<file path="config.mk">
export PLATFORM = asap7
export DESIGN_NAME = midpoint_arc_engine
export DESIGN_NICKNAME = d
export VERILOG_FILES = /design/src/rtl/gfx_pkg.sv /design/src/rtl/midpoint_stepper.sv /design/src/rtl/midpoint_arc_engine.sv
export SDC_FILE = /design/constraint.sdc
export NUM_CORES = 1
export LEC_CHECK = 0
export BUFFER_PORTS_ARGS = -buffer_cell BUFx2_ASAP7_75t_R
export CORE_MARGIN = 3
export CORE_UTILIZATION = 61
export CORNER = BC
export DETAILED_ROUTE_END_ITERATION = 10
export PLACE_DENSITY = 0.82
export RECOVER_POWER = 100
export SKIP_LAST_GASP = 1
export SYNTH_ARGS = -nofsm -noshare
export SYNTH_HDL_FRONTEND = slang
export SYNTH_HIERARCHICAL = 1
export SYNTH_MINIMUM_KEEP_SIZE = 0
export SYNTH_SLANG_ARGS = --single-unit
</file>
<file path="constraint.sdc">
# times in ps, capacitances in fF
create_clock -name clk -period 640 [get_ports clk]
set_clock_uncertainty 15 [all_clocks]
set_input_delay 32 -clock clk [delete_from_list [all_inputs] [get_ports clk]]
set_output_delay 32 -clock clk [all_outputs]
set_load 1 [all_outputs]
</file>
<file path="src/rtl/gfx_pkg.sv">
// ---------------------------------------------------------------------------
// gfx_pkg
// Shared types and constants for the shape drawers (arc engine, line and
// rectangle sequencers) that feed the VGA pixel writer.
//
// Contents:
//   octant_e     octant selector O0..O7 for the midpoint circle walk
//   arc_state_e  control states of the arc engine
//   SCREEN_W_DEF default visible columns
//   SCREEN_H_DEF default visible rows
//   COORD_W      signed working width for screen coordinates at the
//                default 8-bit x / 7-bit y resolution
//   coord_t      signed coordinate type of width COORD_W
// ---------------------------------------------------------------------------
package gfx_pkg;

    typedef enum logic [2:0] {
        O0, O1, O2, O3, O4, O5, O6, O7
    } octant_e;

    typedef enum logic [1:0] {
        S_RELOAD,
        S_ARMED,
        S_PLOT,
        S_DONE
    } arc_state_e;

    localparam int SCREEN_W_DEF = 160;
    localparam int SCREEN_H_DEF = 120;

    // Two extra bits over the widest axis: one for the sign and one so that
    // centre + offset cannot overflow before clipping.
    localparam int COORD_W = 10;

    typedef logic signed [COORD_W-1:0] coord_t;

endpackage

</file>
<file path="src/rtl/midpoint_stepper.sv">
// ---------------------------------------------------------------------------
// midpoint_stepper
// Holds the midpoint-circle walk state (ox, oy, crit) and performs one
// algorithm step per advance pulse.
//
// Ports:
//   clk      in   clock, rising edge
//   rst      in   asynchronous active-high reset
//   load     in   initialise ox=radius, oy=0, crit=1-radius
//   advance  in   apply one step update
//   radius   in   RW-bit radius, sampled on load
//   ox       out  signed current x offset
//   oy       out  signed current y offset
//   finish   out  the step that advance would apply ends the walk (ox' < oy')
// ---------------------------------------------------------------------------
module midpoint_stepper #(
    parameter int RW = 8
) (
    input  logic                 clk,
    input  logic                 rst,
    input  logic                 load,
    input  logic                 advance,
    input  logic [RW-1:0]        radius,
    output logic signed [RW+1:0] ox,
    output logic signed [RW+1:0] oy,
    output logic                 finish
);

    localparam int OW = RW + 2;
    localparam int KW = RW + 3;
    localparam logic signed [OW-1:0] ONE_O = OW'(1);
    localparam logic signed [KW-1:0] ONE_K = KW'(1);

    logic signed [KW-1:0] crit;
    logic signed [KW-1:0] crit_next;
    logic signed [KW-1:0] ox_k;
    logic signed [KW-1:0] oy_k;
    logic signed [OW-1:0] ox_next;
    logic signed [OW-1:0] oy_next;
    logic                 crit_le0;

    // Next-step values. oy always moves on; ox only moves in when the
    // decision variable is positive. The offsets are widened to the crit
    // width before doubling so the decision update never wraps.
    always_comb begin
        crit_le0 = crit[KW-1] || (crit == '0);
        oy_next  = oy + ONE_O;
        ox_next  = ox;
        if (!crit_le0) begin
            ox_next = ox - ONE_O;
        end
        oy_k = KW'(oy_next);
        ox_k = KW'(ox_next);
        if (crit_le0) begin
            crit_next = crit + (oy_k <<< 1) + ONE_K;
        end else begin
            crit_next = crit + ((oy_k - ox_k) <<< 1) + ONE_K;
        end
        finish = (ox_next < oy_next);
    end

    // Walk state: load seeds a new circle, advance commits the next step.
    always_ff @(posedge clk or posedge rst) begin
        if (rst) begin
            ox   <= '0;
            oy   <= '0;
            crit <= '0;
        end else if (load) begin
            ox   <= OW'(radius);
            oy   <= '0;
            crit <= ONE_K - KW'(radius);
        end else if (advance) begin
            ox   <= ox_next;
            oy   <= oy_next;
            crit <= crit_next;
        end
    end

endmodule

</file>
<file path="src/rtl/midpoint_arc_engine.sv">
// ---------------------------------------------------------------------------
// midpoint_arc_engine
// Midpoint circle/arc plotter. Latches centre, radius, octant mask and colour
// on start, walks the midpoint algorithm and emits one octant pixel per
// accepted cycle towards the VGA pixel writer, clipping to the screen.
//
// Ports:
//   clk          in   clock, rising edge
//   rst          in   asynchronous active-high reset
//   start        in   level request, sampled while armed
//   done         out  drawing complete, held until start is low
//   centre_x     in   XW-bit centre x
//   centre_y     in   YW-bit centre y
//   radius       in   RW-bit radius (0 is legal)
//   octant_mask  in   bit k enables octant k
//   colour       in   pixel colour, latched on start
//   plot_ready   in   pixel writer accepts the presented pixel
//   vga_x        out  registered pixel x
//   vga_y        out  registered pixel y
//   vga_colour   out  latched colour
//   vga_plot     out  pixel valid (enabled and on screen)
// ---------------------------------------------------------------------------
module midpoint_arc_engine
    import gfx_pkg::*;
#(
    parameter int XW       = 8,
    parameter int YW       = 7,
    parameter int RW       = 8,
    parameter int SCREEN_W = SCREEN_W_DEF,
    parameter int SCREEN_H = SCREEN_H_DEF
) (
    input  logic          clk,
    input  logic          rst,
    input  logic          start,
    output logic          done,
    input  logic [XW-1:0] centre_x,
    input  logic [YW-1:0] centre_y,
    input  logic [RW-1:0] radius,
    input  logic [7:0]    octant_mask,
    input  logic [2:0]    colour,
    input  logic          plot_ready,
    output logic [XW-1:0] vga_x,
    output logic [YW-1:0] vga_y,
    output logic [2:0]    vga_colour,
    output logic          vga_plot
);

    localparam int CW = ((XW > YW) ? XW : YW) + 2;
    localparam int OW = RW + 2;
    localparam logic signed [CW-1:0] LIM_X = CW'(SCREEN_W);
    localparam logic signed [CW-1:0] LIM_Y = CW'(SCREEN_H);

    arc_state_e state;
    arc_state_e state_next;

    logic [XW-1:0]        cx_r;
    logic [YW-1:0]        cy_r;
    logic [7:0]           mask_r;
    logic [2:0]           oct;
    logic                 last;
    logic                 out_busy;

    logic signed [OW-1:0] ox;
    logic signed [OW-1:0] oy;
    logic                 finish;

    logic signed [CW-1:0] cx_c;
    logic signed [CW-1:0] cy_c;
    logic signed [CW-1:0] ox_c;
    logic signed [CW-1:0] oy_c;
    logic signed [CW-1:0] px;
    logic signed [CW-1:0] py;
    logic                 pix_plot;

    logic latch_go;
    logic consumed;
    logic slot_free;
    logic issue;
    logic step_adv;

    // A new octant pixel is issued into the single output slot whenever the
    // slot is empty or its occupant leaves this cycle. Masked/clipped pixels
    // leave after one cycle; plotted ones wait for plot_ready. The step
    // update rides on the issue of O7 so the walk keeps 8 cycles per step.
    assign latch_go  = (state == S_ARMED) && start;
    assign consumed  = out_busy && (!vga_plot || plot_ready);
    assign slot_free = !out_busy || consumed;
    assign issue     = (state == S_PLOT) && !last && slot_free;
    assign step_adv  = issue && (oct == 3'd7);

    midpoint_stepper #(
        .RW(RW)
    ) u_stepper (
        .clk     (clk),
        .rst     (rst),
        .load    (latch_go),
        .advance (step_adv),
        .radius  (radius),
        .ox      (ox),
        .oy      (oy),
        .finish  (finish)
    );

    // State register.
    always_ff @(posedge clk or posedge rst) begin
        if (rst) begin
            state <= S_RELOAD;
        end else begin
            state <= state_next;
        end
    end

    // Next-state logic. The draw only ends once the final O7 has left the
    // output slot, and re-arming always needs start to be seen low first.
    always_comb begin
        state_next = state;
        case (state)
            S_RELOAD: if (!start) state_next = S_ARMED;
            S_ARMED:  if (start) state_next = S_PLOT;
            S_PLOT:   if (last && consumed) state_next = S_DONE;
            S_DONE:   if (!start) state_next = S_ARMED;
            default:  state_next = S_RELOAD;
        endcase
    end

    // FSM outputs.
    always_comb begin
        done = (state == S_DONE);
    end

    // Draw parameters are captured once; later input changes are ignored.
    always_ff @(posedge clk or posedge rst) begin
        if (rst) begin
            cx_r       <= '0;
            cy_r       <= '0;
            mask_r     <= '0;
            vga_colour <= '0;
        end else if (latch_go) begin
            cx_r       <= centre_x;
            cy_r       <= centre_y;
            mask_r     <= octant_mask;
            vga_colour <= colour;
        end
    end

    // Octant sequencing and the "final step issued" marker.
    always_ff @(posedge clk or posedge rst) begin
        if (rst) begin
            oct  <= '0;
            last <= 1'b0;
        end else if (latch_go) begin
            oct  <= '0;
            last <= 1'b0;
        end else if (issue) begin
            oct <= oct + 3'd1;
            if (step_adv && finish) begin
                last <= 1'b1;
            end
        end
    end

    // Octant mirror and screen clip on signed coordinates (y grows down).
    always_comb begin
        cx_c = CW'(cx_r);
        cy_c = CW'(cy_r);
        ox_c = CW'(ox);
        oy_c = CW'(oy);
        px   = cx_c + ox_c;
        py   = cy_c - oy_c;
        case (octant_e'(oct))
            O0: begin px = cx_c + ox_c; py = cy_c - oy_c; end
            O1: begin px = cx_c + oy_c; py = cy_c - ox_c; end
            O2: begin px = cx_c - oy_c; py = cy_c - ox_c; end
            O3: begin px = cx_c - ox_c; py = cy_c - oy_c; end
            O4: begin px = cx_c - ox_c; py = cy_c + oy_c; end
            O5: begin px = cx_c - oy_c; py = cy_c + ox_c; end
            O6: begin px = cx_c + oy_c; py = cy_c + ox_c; end
            O7: begin px = cx_c + ox_c; py = cy_c + oy_c; end
            default: begin px = cx_c; py = cy_c; end
        endcase
        pix_plot = mask_r[oct] && !px[CW-1] && !py[CW-1]
                   && (px < LIM_X) && (py < LIM_Y);
    end

    // Output slot. An issued pixel is registered here; a plotted one is held
    // stable until the writer takes it, and the slot empties otherwise.
    always_ff @(posedge clk or posedge rst) begin
        if (rst) begin
            vga_x    <= '0;
            vga_y    <= '0;
            vga_plot <= 1'b0;
            out_busy <= 1'b0;
        end else if (latch_go) begin
            vga_plot <= 1'b0;
            out_busy <= 1'b0;
        end else if (issue) begin
            vga_x    <= px[XW-1:0];
            vga_y    <= py[YW-1:0];
            vga_plot <= pix_plot;
            out_busy <= 1'b1;
        end else if (consumed) begin
            vga_plot <= 1'b0;
            out_busy <= 1'b0;
        end
    end

endmodule

</file>
==> results.json, run 1 <==
{
  "rows": 52,
  "final_max_slew_viol_count": 0,
  "cp_max_fo": 13,
  "die_height_um": 20.4,
  "synth_most_common_cell": "INVx1",
  "fin_cells": 1244,
  "die_area_um2": 417,
  "finish.utilization_pct": 68.9,
  "min-delay-path-class": "in2reg",
  "tightestPinTransition_ps": 205,
  "n_antenna_cell": 0,
  "final-hold-violation-count": 0,
  "p_per_area_nw_per_um2": 14400,
  "critPathLaunchType": "register",
  "grt_max_degree": 50,
  "drive_gt1_share_pct": 46.0,
  "ys_warn_count": 33,
  "fin_area_um2": 139,
  "cts-root-buf": "BUFx4",
  "maxSlewHeadroom_pct": 36.0,
  "crit_buf_inv": 3,
  "worst-r2r-cell-count": 18,
  "fin_ws_ps": 86.2,
  "syn_area_um2": 127,
  "num-nets-final": 1181,
  "power.leakage_nw": 87.7,
  "cts_tree": "done",
  "io_pins": 58,
  "cp_slowest_stage_delay_ps": 67,
  "gr-total-overflow": 0,
  "setup_viol": 0,
  "status": "completed",
  "vias_per_cell": 7.61,
  "cts-htree-levels": 3,
  "die_x_um": 20.4,
  "synth_common_cells": "INVx1, DFFASRHQNx1, XNOR2x2",
  "holdCritStartpoint": "radius[4]",
  "dp_hpwl_mm": 1.98,
  "synth_seq_cells": 80,
  "tns_ps": 0,
  "hold_depth": 4,
  "final.min_clock_period_ps": 554,
  "initialDrtViolationCount": 254,
  "num_vias": 9470,
  "netlist_instances": 977,
  "clkTransAtPathRegs_ps": 22,
  "criticalPathCategory": "reg2reg",
  "critical-path-slowest-cell": "DFFASRHQNx1",
  "end_kind": "register",
  "preCtsSetupSlack_ps": 95.6,
  "grt_pass1_vias": 8521,
  "synth-async-reset-ratio_pct": 100,
  "regToRegStartpoint": "u_stepper/crit[4]$_DFFE_PP0P_",
  "r2r_setup_slack_ps": 86,
  "synth_top_area_cell": "DFFASRHQNx1",
  "wl_mm": 2.64,
  "clock_sinks": 80,
  "maxCapViolations": 0,
  "syn_area_per_cell_um2": 0.130,
  "ant_nets": 0,
  "place_area_um2": 133,
  "synthDistinctLibCells": 60,
  "gp_congestion": 0.571,
  "rsz0062_at_grt": "false",
  "crit_family": "simple AND/OR/NAND/NOR gates",
  "peakVddDrop_v": 0.00477,
  "synth.area.top_cells": "DFFASRHQNx1, XNOR2x2, NAND2x1",
  "grt_pass1_wl_mm": 4.15,
  "period_share_pct": 86.5,
  "arrival_ps": 576,
  "drt_first_pass_iters": 4,
  "io_buffers": 57,
  "cts_buffer_depth": 2,
  "drc": 0,
  "core-area_um2": 202,
  "cp_data_required_time_ps": 662,
  "synth_top_area_share_pct": 23.9,
  "timing.rr.end": "u_stepper/crit[8]$_DFFE_PP0P_",
  "initial_utilization_pct": 63.0,
  "post_drt_wl_per_cell_um": 2.12,
  "area_delta_synth_final_pct": 9.36,
  "fmax_ghz": 1.81,
  "numCtsBuffers": 9,
  "worstPathCellList": "AND4x1 > AO31x2 > XNOR2x2 > OR2x4 > INVx1 > FAx1 > FAx1 > INVx1 > FAx1 > INVx1 > NAND2x1 > OA221x2 > AO221x2 > AO31x2 > AND3x1 > XNOR2x2 > AO211x2 > AND4x1",
  "track_usage_pct": 7.46,
  "synthFlopType": "DFFASRHQNx1",
  "seq_area_frac_synth_pct": 23.9,
  "min_to": "u_stepper/crit[4]$_DFFE_PP0P_",
  "dp_cells": 1167,
  "clock_latency_ps": 50
}
[cells in the final DEF (no fill, tap or decap), drive strengths merged, types with 9 or more instances in the layout]
cell type  Yosys  final
OA21          56     56
AND3          30     30
OR3           44     44
AO21          70     70
INV           89     94
XOR2          23     23
AND4          13     13
OA211         29     29
DFFASRHQN     80     80
NOR2          36     36
OAI21         17     17
OR2           45     45
AND2          75     75
XNOR2         83     83
OR4           12     12
AOI221        10     10
NAND2         75     75
TIEHI          2     80
MAJ           24     24
AOI21         18     18
OA31           9      9
AO31           9      9
BUF           56    136
[metrics by stage]
stage | hold WS, ps | total power [W]
6_report | 1.26 | 0.00200
5_1_grt | 0.287 | 0.00207
4_1_cts | 0.0508 | 0.00200
3_5_place_dp | 25.6 | 0.00186
3_3_place_gp | 25.5 | 0.00185
2_1_floorplan | 12.5 | 0.00177
[sequential cells by signal, indices dropped and copies added, names as in the netlist]
name            flops
oct                 3
vga_x               8
state               2
u_stepper/oy       10
cx_r                8
last                1
vga_plot            1
mask_r              8
vga_y               7
vga_colour          3
u_stepper/crit     11
u_stepper/ox       10
out_busy            1
cy_r                7
[how the worst max path moves through the flow]
stage	from	to	slack (ps)	depth (start not counted)
after floorplan	u_stepper/crit[4]$_DFFE_PP0P_	u_stepper/crit[8]$_DFFE_PP0P_	141	19
after global placement	u_stepper/crit[9]$_DFFE_PP0P_	u_stepper/crit[8]$_DFFE_PP0P_	101	18
after detailed placement	u_stepper/crit[9]$_DFFE_PP0P_	u_stepper/crit[8]$_DFFE_PP0P_	96	18
after CTS	u_stepper/crit[4]$_DFFE_PP0P_	u_stepper/crit[8]$_DFFE_PP0P_	93	18
after global routing	u_stepper/crit[4]$_DFFE_PP0P_	u_stepper/crit[8]$_DFFE_PP0P_	70	18
final	u_stepper/crit[4]$_DFFE_PP0P_	u_stepper/crit[8]$_DFFE_PP0P_	86	18
[final cells by class]
class / count / area (um^2)
tie: 80 / 3.50
sequential: 80 / 30.3
fill: 1078 / 62.8
inverter: 89 / 3.92
clock inverter: 5 / 0.452
timing repair buffer: 125 / 9.16
clock buffer: 11 / 1.33
tap: 104 / 3.03
multi-input combinational: 750 / 87.2
[layer usage]
layer | up-vias | share of wire, % | routed length [um] | GRT usage [%]
M7 | - | 0 | 0 | 0
M6 | 0 | 0 | 0 | 0
M5 | 0 | 3.2 | 84 | 1.77
M4 | 60 | 12 | 307 | 1.88
M3 | 589 | 48 | 1270 | 14.9
M2 | 5232 | 37 | 977 | 17.5
M1 | 3589 | - | - | -
[repair_timing]
item / CTS / global route
gates resized for setup: 0 / 0
endpoints found under the hold margin: 48 / 4
hold buffers: 57 / 4
setup buffers: 0 / 0
setup endpoints to repair: 0 / 0
[cell families after synthesis]
family,synth area share (%)
xor+xnor,13.5
other cells,0.0689
buf+inv,7.36
flops,23.9
fa+ha+maj,3.76
compound gates,25.7
simple gates,25.8
[where the power goes]
group,internal (W),switching (W),total (W),leakage (nW)
Sequential,0.000286,0.000100,0.000387,9.35
Combinational,0.000791,0.000690,0.00148,77.0
Clock,0.0000565,0.0000759,0.000132,1.41
[worst reg2reg max path, stage delays in order, from the launching register on]
cell and delay, ps:
DFFASRHQNx1 67, AND4x1 37, AO31x2 34, XNOR2x2 33, OR2x4 24, INVx1 11
FAx1 49, FAx1 35, INVx1 15, FAx1 36, INVx1 13, NAND2x1 13
OA221x2 18, AO221x2 25, AO31x2 18, AND3x1 31, XNOR2x2 26, AO211x2 19
AND4x1 21
No activity file was read; power rests on OpenSTA's default activity.
==> run 2: changes to the inputs <==
CORE_UTILIZATION = 60   (was 61)
PLACE_DENSITY = 0.81   (was 0.82)
==> run 2 against run 1 <==
- via count decreased by 1.1%
- design area increased by 0.61%
- sequential power decreased by 2%
- sequential share of layout area decreased by 0.13 points
==> results.json, run 2 (same netlist as run 1, synthesis figures left out) <==
{
  "status": "completed",
  "drc": 0,
  "initialDrtViolationCount": 248,
  "grt_pass1_wl_mm": 4.15,
  "seqCellArea_um2": 30.3,
  "mostFrequentLayoutCells": "BUFx2, INVx1, XNOR2x2, DFFASRHQNx1, TIEHIx1",
  "swShare_pct": 43.5,
  "p_per_area_nw_per_um2": 14300,
  "cts-root-buf": "BUFx4",
  "area_delta_synth_final_pct": 10.0,
  "global_route.usage.m3_pct": 14.3,
  "grt_pass1_vias": 8259,
  "n_fill_cell": 1124,
  "tns_ps": 0,
  "period_share_pct": 86.6,
  "pwr-share-clk_pct": 6.4,
  "final.min_clock_period_ps": 555,
  "finish.utilization_pct": 68.8,
  "max_flop_register": "u_stepper/crit",
  "io_buffers": 57,
  "io_pins": 58,
  "final-hold-violation-count": 0,
  "cts_buffer_depth": 2,
  "initial_utilization_pct": 62.5,
  "die_height_um": 20.5,
  "core-area_um2": 203,
  "track_usage_pct": 7.31,
  "grt_max_degree": 50,
  "post_drt_wl_per_cell_um": 2.10,
  "final_common_cell": "BUFx2",
  "post_cts_resized": 0,
  "die_area_um2": 422,
  "busiest_layer": "M2",
  "critPathLaunchType": "register",
  "cts_tree": "done",
  "pwr-share-seq_pct": 19.0,
  "gp_congestion": 0.573,
  "grtUsagem2_pct": 17.5,
  "drt_first_pass_iters": 4,
  "vias_per_cell": 7.48,
  "m4_usage_pct": 1.95,
  "criticalPathCategory": "reg2reg",
  "largest_reg_flops": 11,
  "clock_sinks": 80,
  "gr-total-overflow": 0,
  "power_switching_w": 0.000871,
  "cts-htree-levels": 3,
  "peakVddDrop_v": 0.00455,
  "top_regs": "u_stepper/crit x11, u_stepper/ox x10, u_stepper/oy x10",
  "arrival_ps": 578,
  "die_x_um": 20.5,
  "rsz0062_at_grt": "false",
  "fmax_ghz": 1.80,
  "cp_data_required_time_ps": 664,
  "clkTransAtPathRegs_ps": 21,
  "min-delay-path-class": "in2reg",
  "numCtsBuffers": 9,
  "drive_gt1_share_pct": 46.4,
  "multi_input_area_um2": 87.2,
  "dp_hpwl_mm": 1.98,
  "rows": 52,
  "setup_viol": 0,
  "final_max_slew_viol_count": 0,
  "cts_setup_buffers": 0,
  "comb_power_share_pct": 74.6,
  "wl_mm": 2.63,
  "maxSlewHeadroom_pct": 35.7,
  "clock_latency_ps": 50,
  "cp_max_fo": 13,
  "num-nets-final": 1190,
  "tightestPinTransition_ps": 206,
  "ant_nets": 0,
  "p_int_w": 0.00113,
  "n_antenna_cell": 0,
  "num_vias": 9367,
  "maxCapViolations": 0,
  "end_kind": "register",
  "power.leakage_nw": 88.2
}
run 2: cell types whose count changed in the layout (fill, tap and decap cells not counted):
| cell | previous run | this run |
|---|---|---|
| CKINVDCx5p33 | 0 | 1 |
| INVx5 | 2 | 3 |
| BUFx8 | 1 | 0 |
| INVx3 | 1 | 2 |
| INVx4 | 2 | 0 |
| BUFx3 | 3 | 6 |
| BUFx2 | 122 | 128 |
run 2: repair_timing:
action	in CTS	in global routing
setup endpoints to repair	0	0
endpoints found under the hold margin	48	7
hold buffers	60	7
run 2: layer usage:
layer  vias up  routed length [um]
M5           0                  65
M7           -                   0
M1        3607                   -
M4          60                 308
M2        5174                1000
M3         526                1260
M6           0                   0
run 2: cell type report:
cell class,count,share of cell area (%)
clock buffers,10,0.824
tie cells,80,2.50
multi-input cells,750,62.4
clock inverters,6,0.553
well taps,104,2.17
repair buffers,134,7.05
flip-flops and latches,80,21.7
inverters,89,2.81
run 2: worst max-delay path, stage by stage, from the launching register on:
cell,delay (ps)
DFFASRHQNx1,69
AND4x1,37
AO31x2,35
XNOR2x2,32
OR2x4,24
INVx1,11
FAx1,49
FAx1,35
INVx1,14
FAx1,36
INVx1,13
NAND2x1,13
OA221x2,18
AO221x2,24
AO31x2,17
AND3x1,32
XNOR2x2,26
AO211x2,19
AND4x1,21
run 2: power by group through the flow:
stage / registers (W) / logic, W / clock network (W)
floorplan: 0.000347 / 0.00142 / 0
detailed placement: 0.000385 / 0.00148 / 0
global placement: 0.000383 / 0.00147 / 0
finish: 0.000380 / 0.00149 / 0.000129
global route: 0.000386 / 0.00155 / 0.000135
CTS: 0.000379 / 0.00149 / 0.000129
run 2: per-stage QoR:
step                      worst slack [ps]  hold slack [ps]  cells  power [W]  cell area, um^2
after CTS                             94.1            0.173   1246    0.00200              139
after global placement                 100             24.6   1170    0.00185              133
after global routing                  70.7           0.0629   1253    0.00207              140
final                                 85.5             2.45   1253    0.00200              140
after detailed placement              95.7             24.7   1170    0.00186              133
after floorplan                        141             12.5   1055    0.00177              130
run 2: worst paths after layout:
check,start,endpoint,slack (ps),cells after the start
setup / recovery,u_stepper/crit[9]$_DFFE_PP0P_,u_stepper/crit[8]$_DFFE_PP0P_,85,18
hold / removal,colour[1],vga_colour[1]$_DFFE_PP0P_,2,4
setup reg to reg,u_stepper/crit[9]$_DFFE_PP0P_,u_stepper/crit[8]$_DFFE_PP0P_,85,18
hold reg to reg,vga_x[0]$_DFFE_PP0P_,vga_x[0]$_DFFE_PP0P_,25,1
max in group asynchronous,rst,oct[0]$_DFFE_PP0P_,541,4
min in group asynchronous,rst,cx_r[5]$_DFFE_PP0P_,13,4
==> run 3: changes to the inputs <==
clock period = 680 ps   (was 640 ps; I/O delays follow)
==> run 3 against run 2 <==
- die area is the same
- flip-flop and latch count is the same
- core utilization shrank 0.32 points
- clock power shrank 8%
- clock-buffer cell count shrank 1
- largest power group unchanged
- final cell count shrank 1.2%
- highest routed layer is now M6
- register-to-register slack gained 37 ps
- via count grew 0.59%
- hold slack lost 0.40 ps
- combinational power shrank 7%
==> results.json, run 3 (same netlist as run 1, synthesis figures left out) <==
{
  "peakVddDrop_v": 0.00441,
  "post_cts_resized": 0,
  "fin_area_um2": 139,
  "gr-total-overflow": 0,
  "maxCapViolations": 0,
  "numCtsBuffers": 9,
  "power.leakage_nw": 87.2,
  "io_pins": 58,
  "tns_ps": 0,
  "mostFrequentLayoutCells": "BUFx2, INVx1, XNOR2x2, DFFASRHQNx1, TIEHIx1",
  "track_usage_pct": 7.27,
  "rows": 52,
  "worstPathCellList": "AND4x2 > AO31x2 > XNOR2x2 > OR2x4 > INVx1 > FAx1 > FAx1 > INVx1 > FAx1 > INVx1 > NAND2x1 > OA221x2 > AO221x2 > AO31x2 > AND3x1 > XNOR2x2 > AO211x2 > AND4x1",
  "final_common_cell": "BUFx2",
  "power_w": 0.00188,
  "die_area_um2": 422,
  "fmax_ghz": 1.79,
  "area_delta_synth_final_pct": 9.50,
  "die_height_um": 20.5,
  "cp_max_fo": 13,
  "clock_latency_ps": 52,
  "max_flop_register": "u_stepper/crit",
  "cts_buffer_depth": 2,
  "io_buffers": 57,
  "critPathLaunchType": "register",
  "n_antenna_cell": 0,
  "cts-htree-levels": 3,
  "criticalPathCategory": "reg2reg",
  "place_area_um2": 133,
  "grt_max_degree": 50,
  "dp_hpwl_mm": 1.99,
  "status": "completed",
  "drive_gt1_share_pct": 45.6,
  "drt_first_pass_iters": 4,
  "die_x_um": 20.5,
  "largest_reg_flops": 11,
  "fin_ws_ps": 122,
  "final_max_slew_viol_count": 0,
  "final.min_clock_period_ps": 558,
  "preCtsSetupSlack_ps": 133,
  "finish.utilization_pct": 68.5,
  "cts_tree": "done",
  "final-hold-violation-count": 0,
  "initialDrtViolationCount": 247,
  "vias_per_cell": 7.61,
  "arrival_ps": 583,
  "tightestPinTransition_ps": 206,
  "initial_utilization_pct": 62.5,
  "maxSlewHeadroom_pct": 35.7,
  "crit_family": "simple AND/OR/NAND/NOR gates",
  "p_per_area_nw_per_um2": 13500,
  "gp_congestion": 0.582,
  "end_kind": "register",
  "min-delay-path-class": "in2reg",
  "setup_viol": 0,
  "grt_pass1_vias": 8138,
  "cts-root-buf": "BUFx4",
  "cp_slowest_stage_delay_ps": 74,
  "grt_pass1_wl_mm": 4.15,
  "clock_sinks": 80,
  "crit_buf_inv": 3,
  "clkTransAtPathRegs_ps": 25,
  "num-nets-final": 1175,
  "top_regs": "u_stepper/crit x11, u_stepper/ox x10, u_stepper/oy x10",
  "drc": 0,
  "wl_mm": 2.64,
  "critical-path-slowest-cell": "DFFASRHQNx1",
  "period_share_pct": 82.0,
  "num_vias": 9422,
  "rsz0062_at_grt": "false",
  "core-area_um2": 203,
  "ant_nets": 0,
  "post_drt_wl_per_cell_um": 2.13,
  "cp_data_required_time_ps": 705,
  "n_fill_cell": 1098
}
## run 3: cell types whose count changed in the layout (fill, tap and decap cells not counted), sizes merged
| cell | delta |
|---|---|
| BUF | -16 |
| CKINVDC | +3 |
| INV | -2 |
## run 3: final timing paths
path,end,slack (ps),cells past startpoint,start
worst min-delay path,cx_r[6]$_DFFE_PP0P_,2,4,centre_x[6]
min in group asynchronous,vga_colour[0]$_DFFE_PP0P_,19,4,rst
worst max register to register,u_stepper/crit[8]$_DFFE_PP0P_,122,18,u_stepper/crit[8]$_DFFE_PP0P_
worst min register to register,vga_x[0]$_DFFE_PP0P_,26,1,vga_x[0]$_DFFE_PP0P_
worst max-delay path,u_stepper/crit[8]$_DFFE_PP0P_,122,18,u_stepper/crit[8]$_DFFE_PP0P_
max in group asynchronous,oct[0]$_DFFE_PP0P_,582,4,rst
## run 3: area by class of cell
class,instances,area [um^2],area share (%)
clock buffer,9,0.919,0.660
clock inverter,7,1.59,1.14
inverter,89,3.92,2.82
multi-input combinational,750,87.1,62.6
sequential,80,30.3,21.8
tap,104,3.03,2.18
tie,80,3.50,2.52
timing repair buffer,119,8.68,6.24
## run 3: through the flow
stage	cells	hold slack, ps
floorplan	1055	14.5
global placement	1164	24.6
detailed placement	1164	24.9
CTS	1236	0.232
global route	1238	0.0720
finish	1238	2.05
## run 3: power breakdown
part / switching (W) / total (W) / internal, W
logic: 0.000646 / 0.00139 / 0.000743
clock network: 0.0000784 / 0.000119 / 0.0000411
registers: 0.000102 / 0.000372 / 0.000269
total: 0.000826 / 0.00188 / 0.00105
## run 3: layer usage
metal	wire (um)	up-vias	global-route usage (%)
M1	-	3578	-
M2	997	5165	17.7
M3	1250	613	14.0
M4	323	61	1.75
M5	64	5	1.77
M6	6	0	0
M7	0	-	0
## run 3: what timing repair did
item	in CTS	in global routing
setup buffers	0	0
endpoints found under the hold margin	47	2
hold buffers	56	2
## run 3: worst min-delay path, cell delays in order
cell and delay (ps):
BUFx2 10, BUFx2 12, OR2x2 15, OA21x2 11
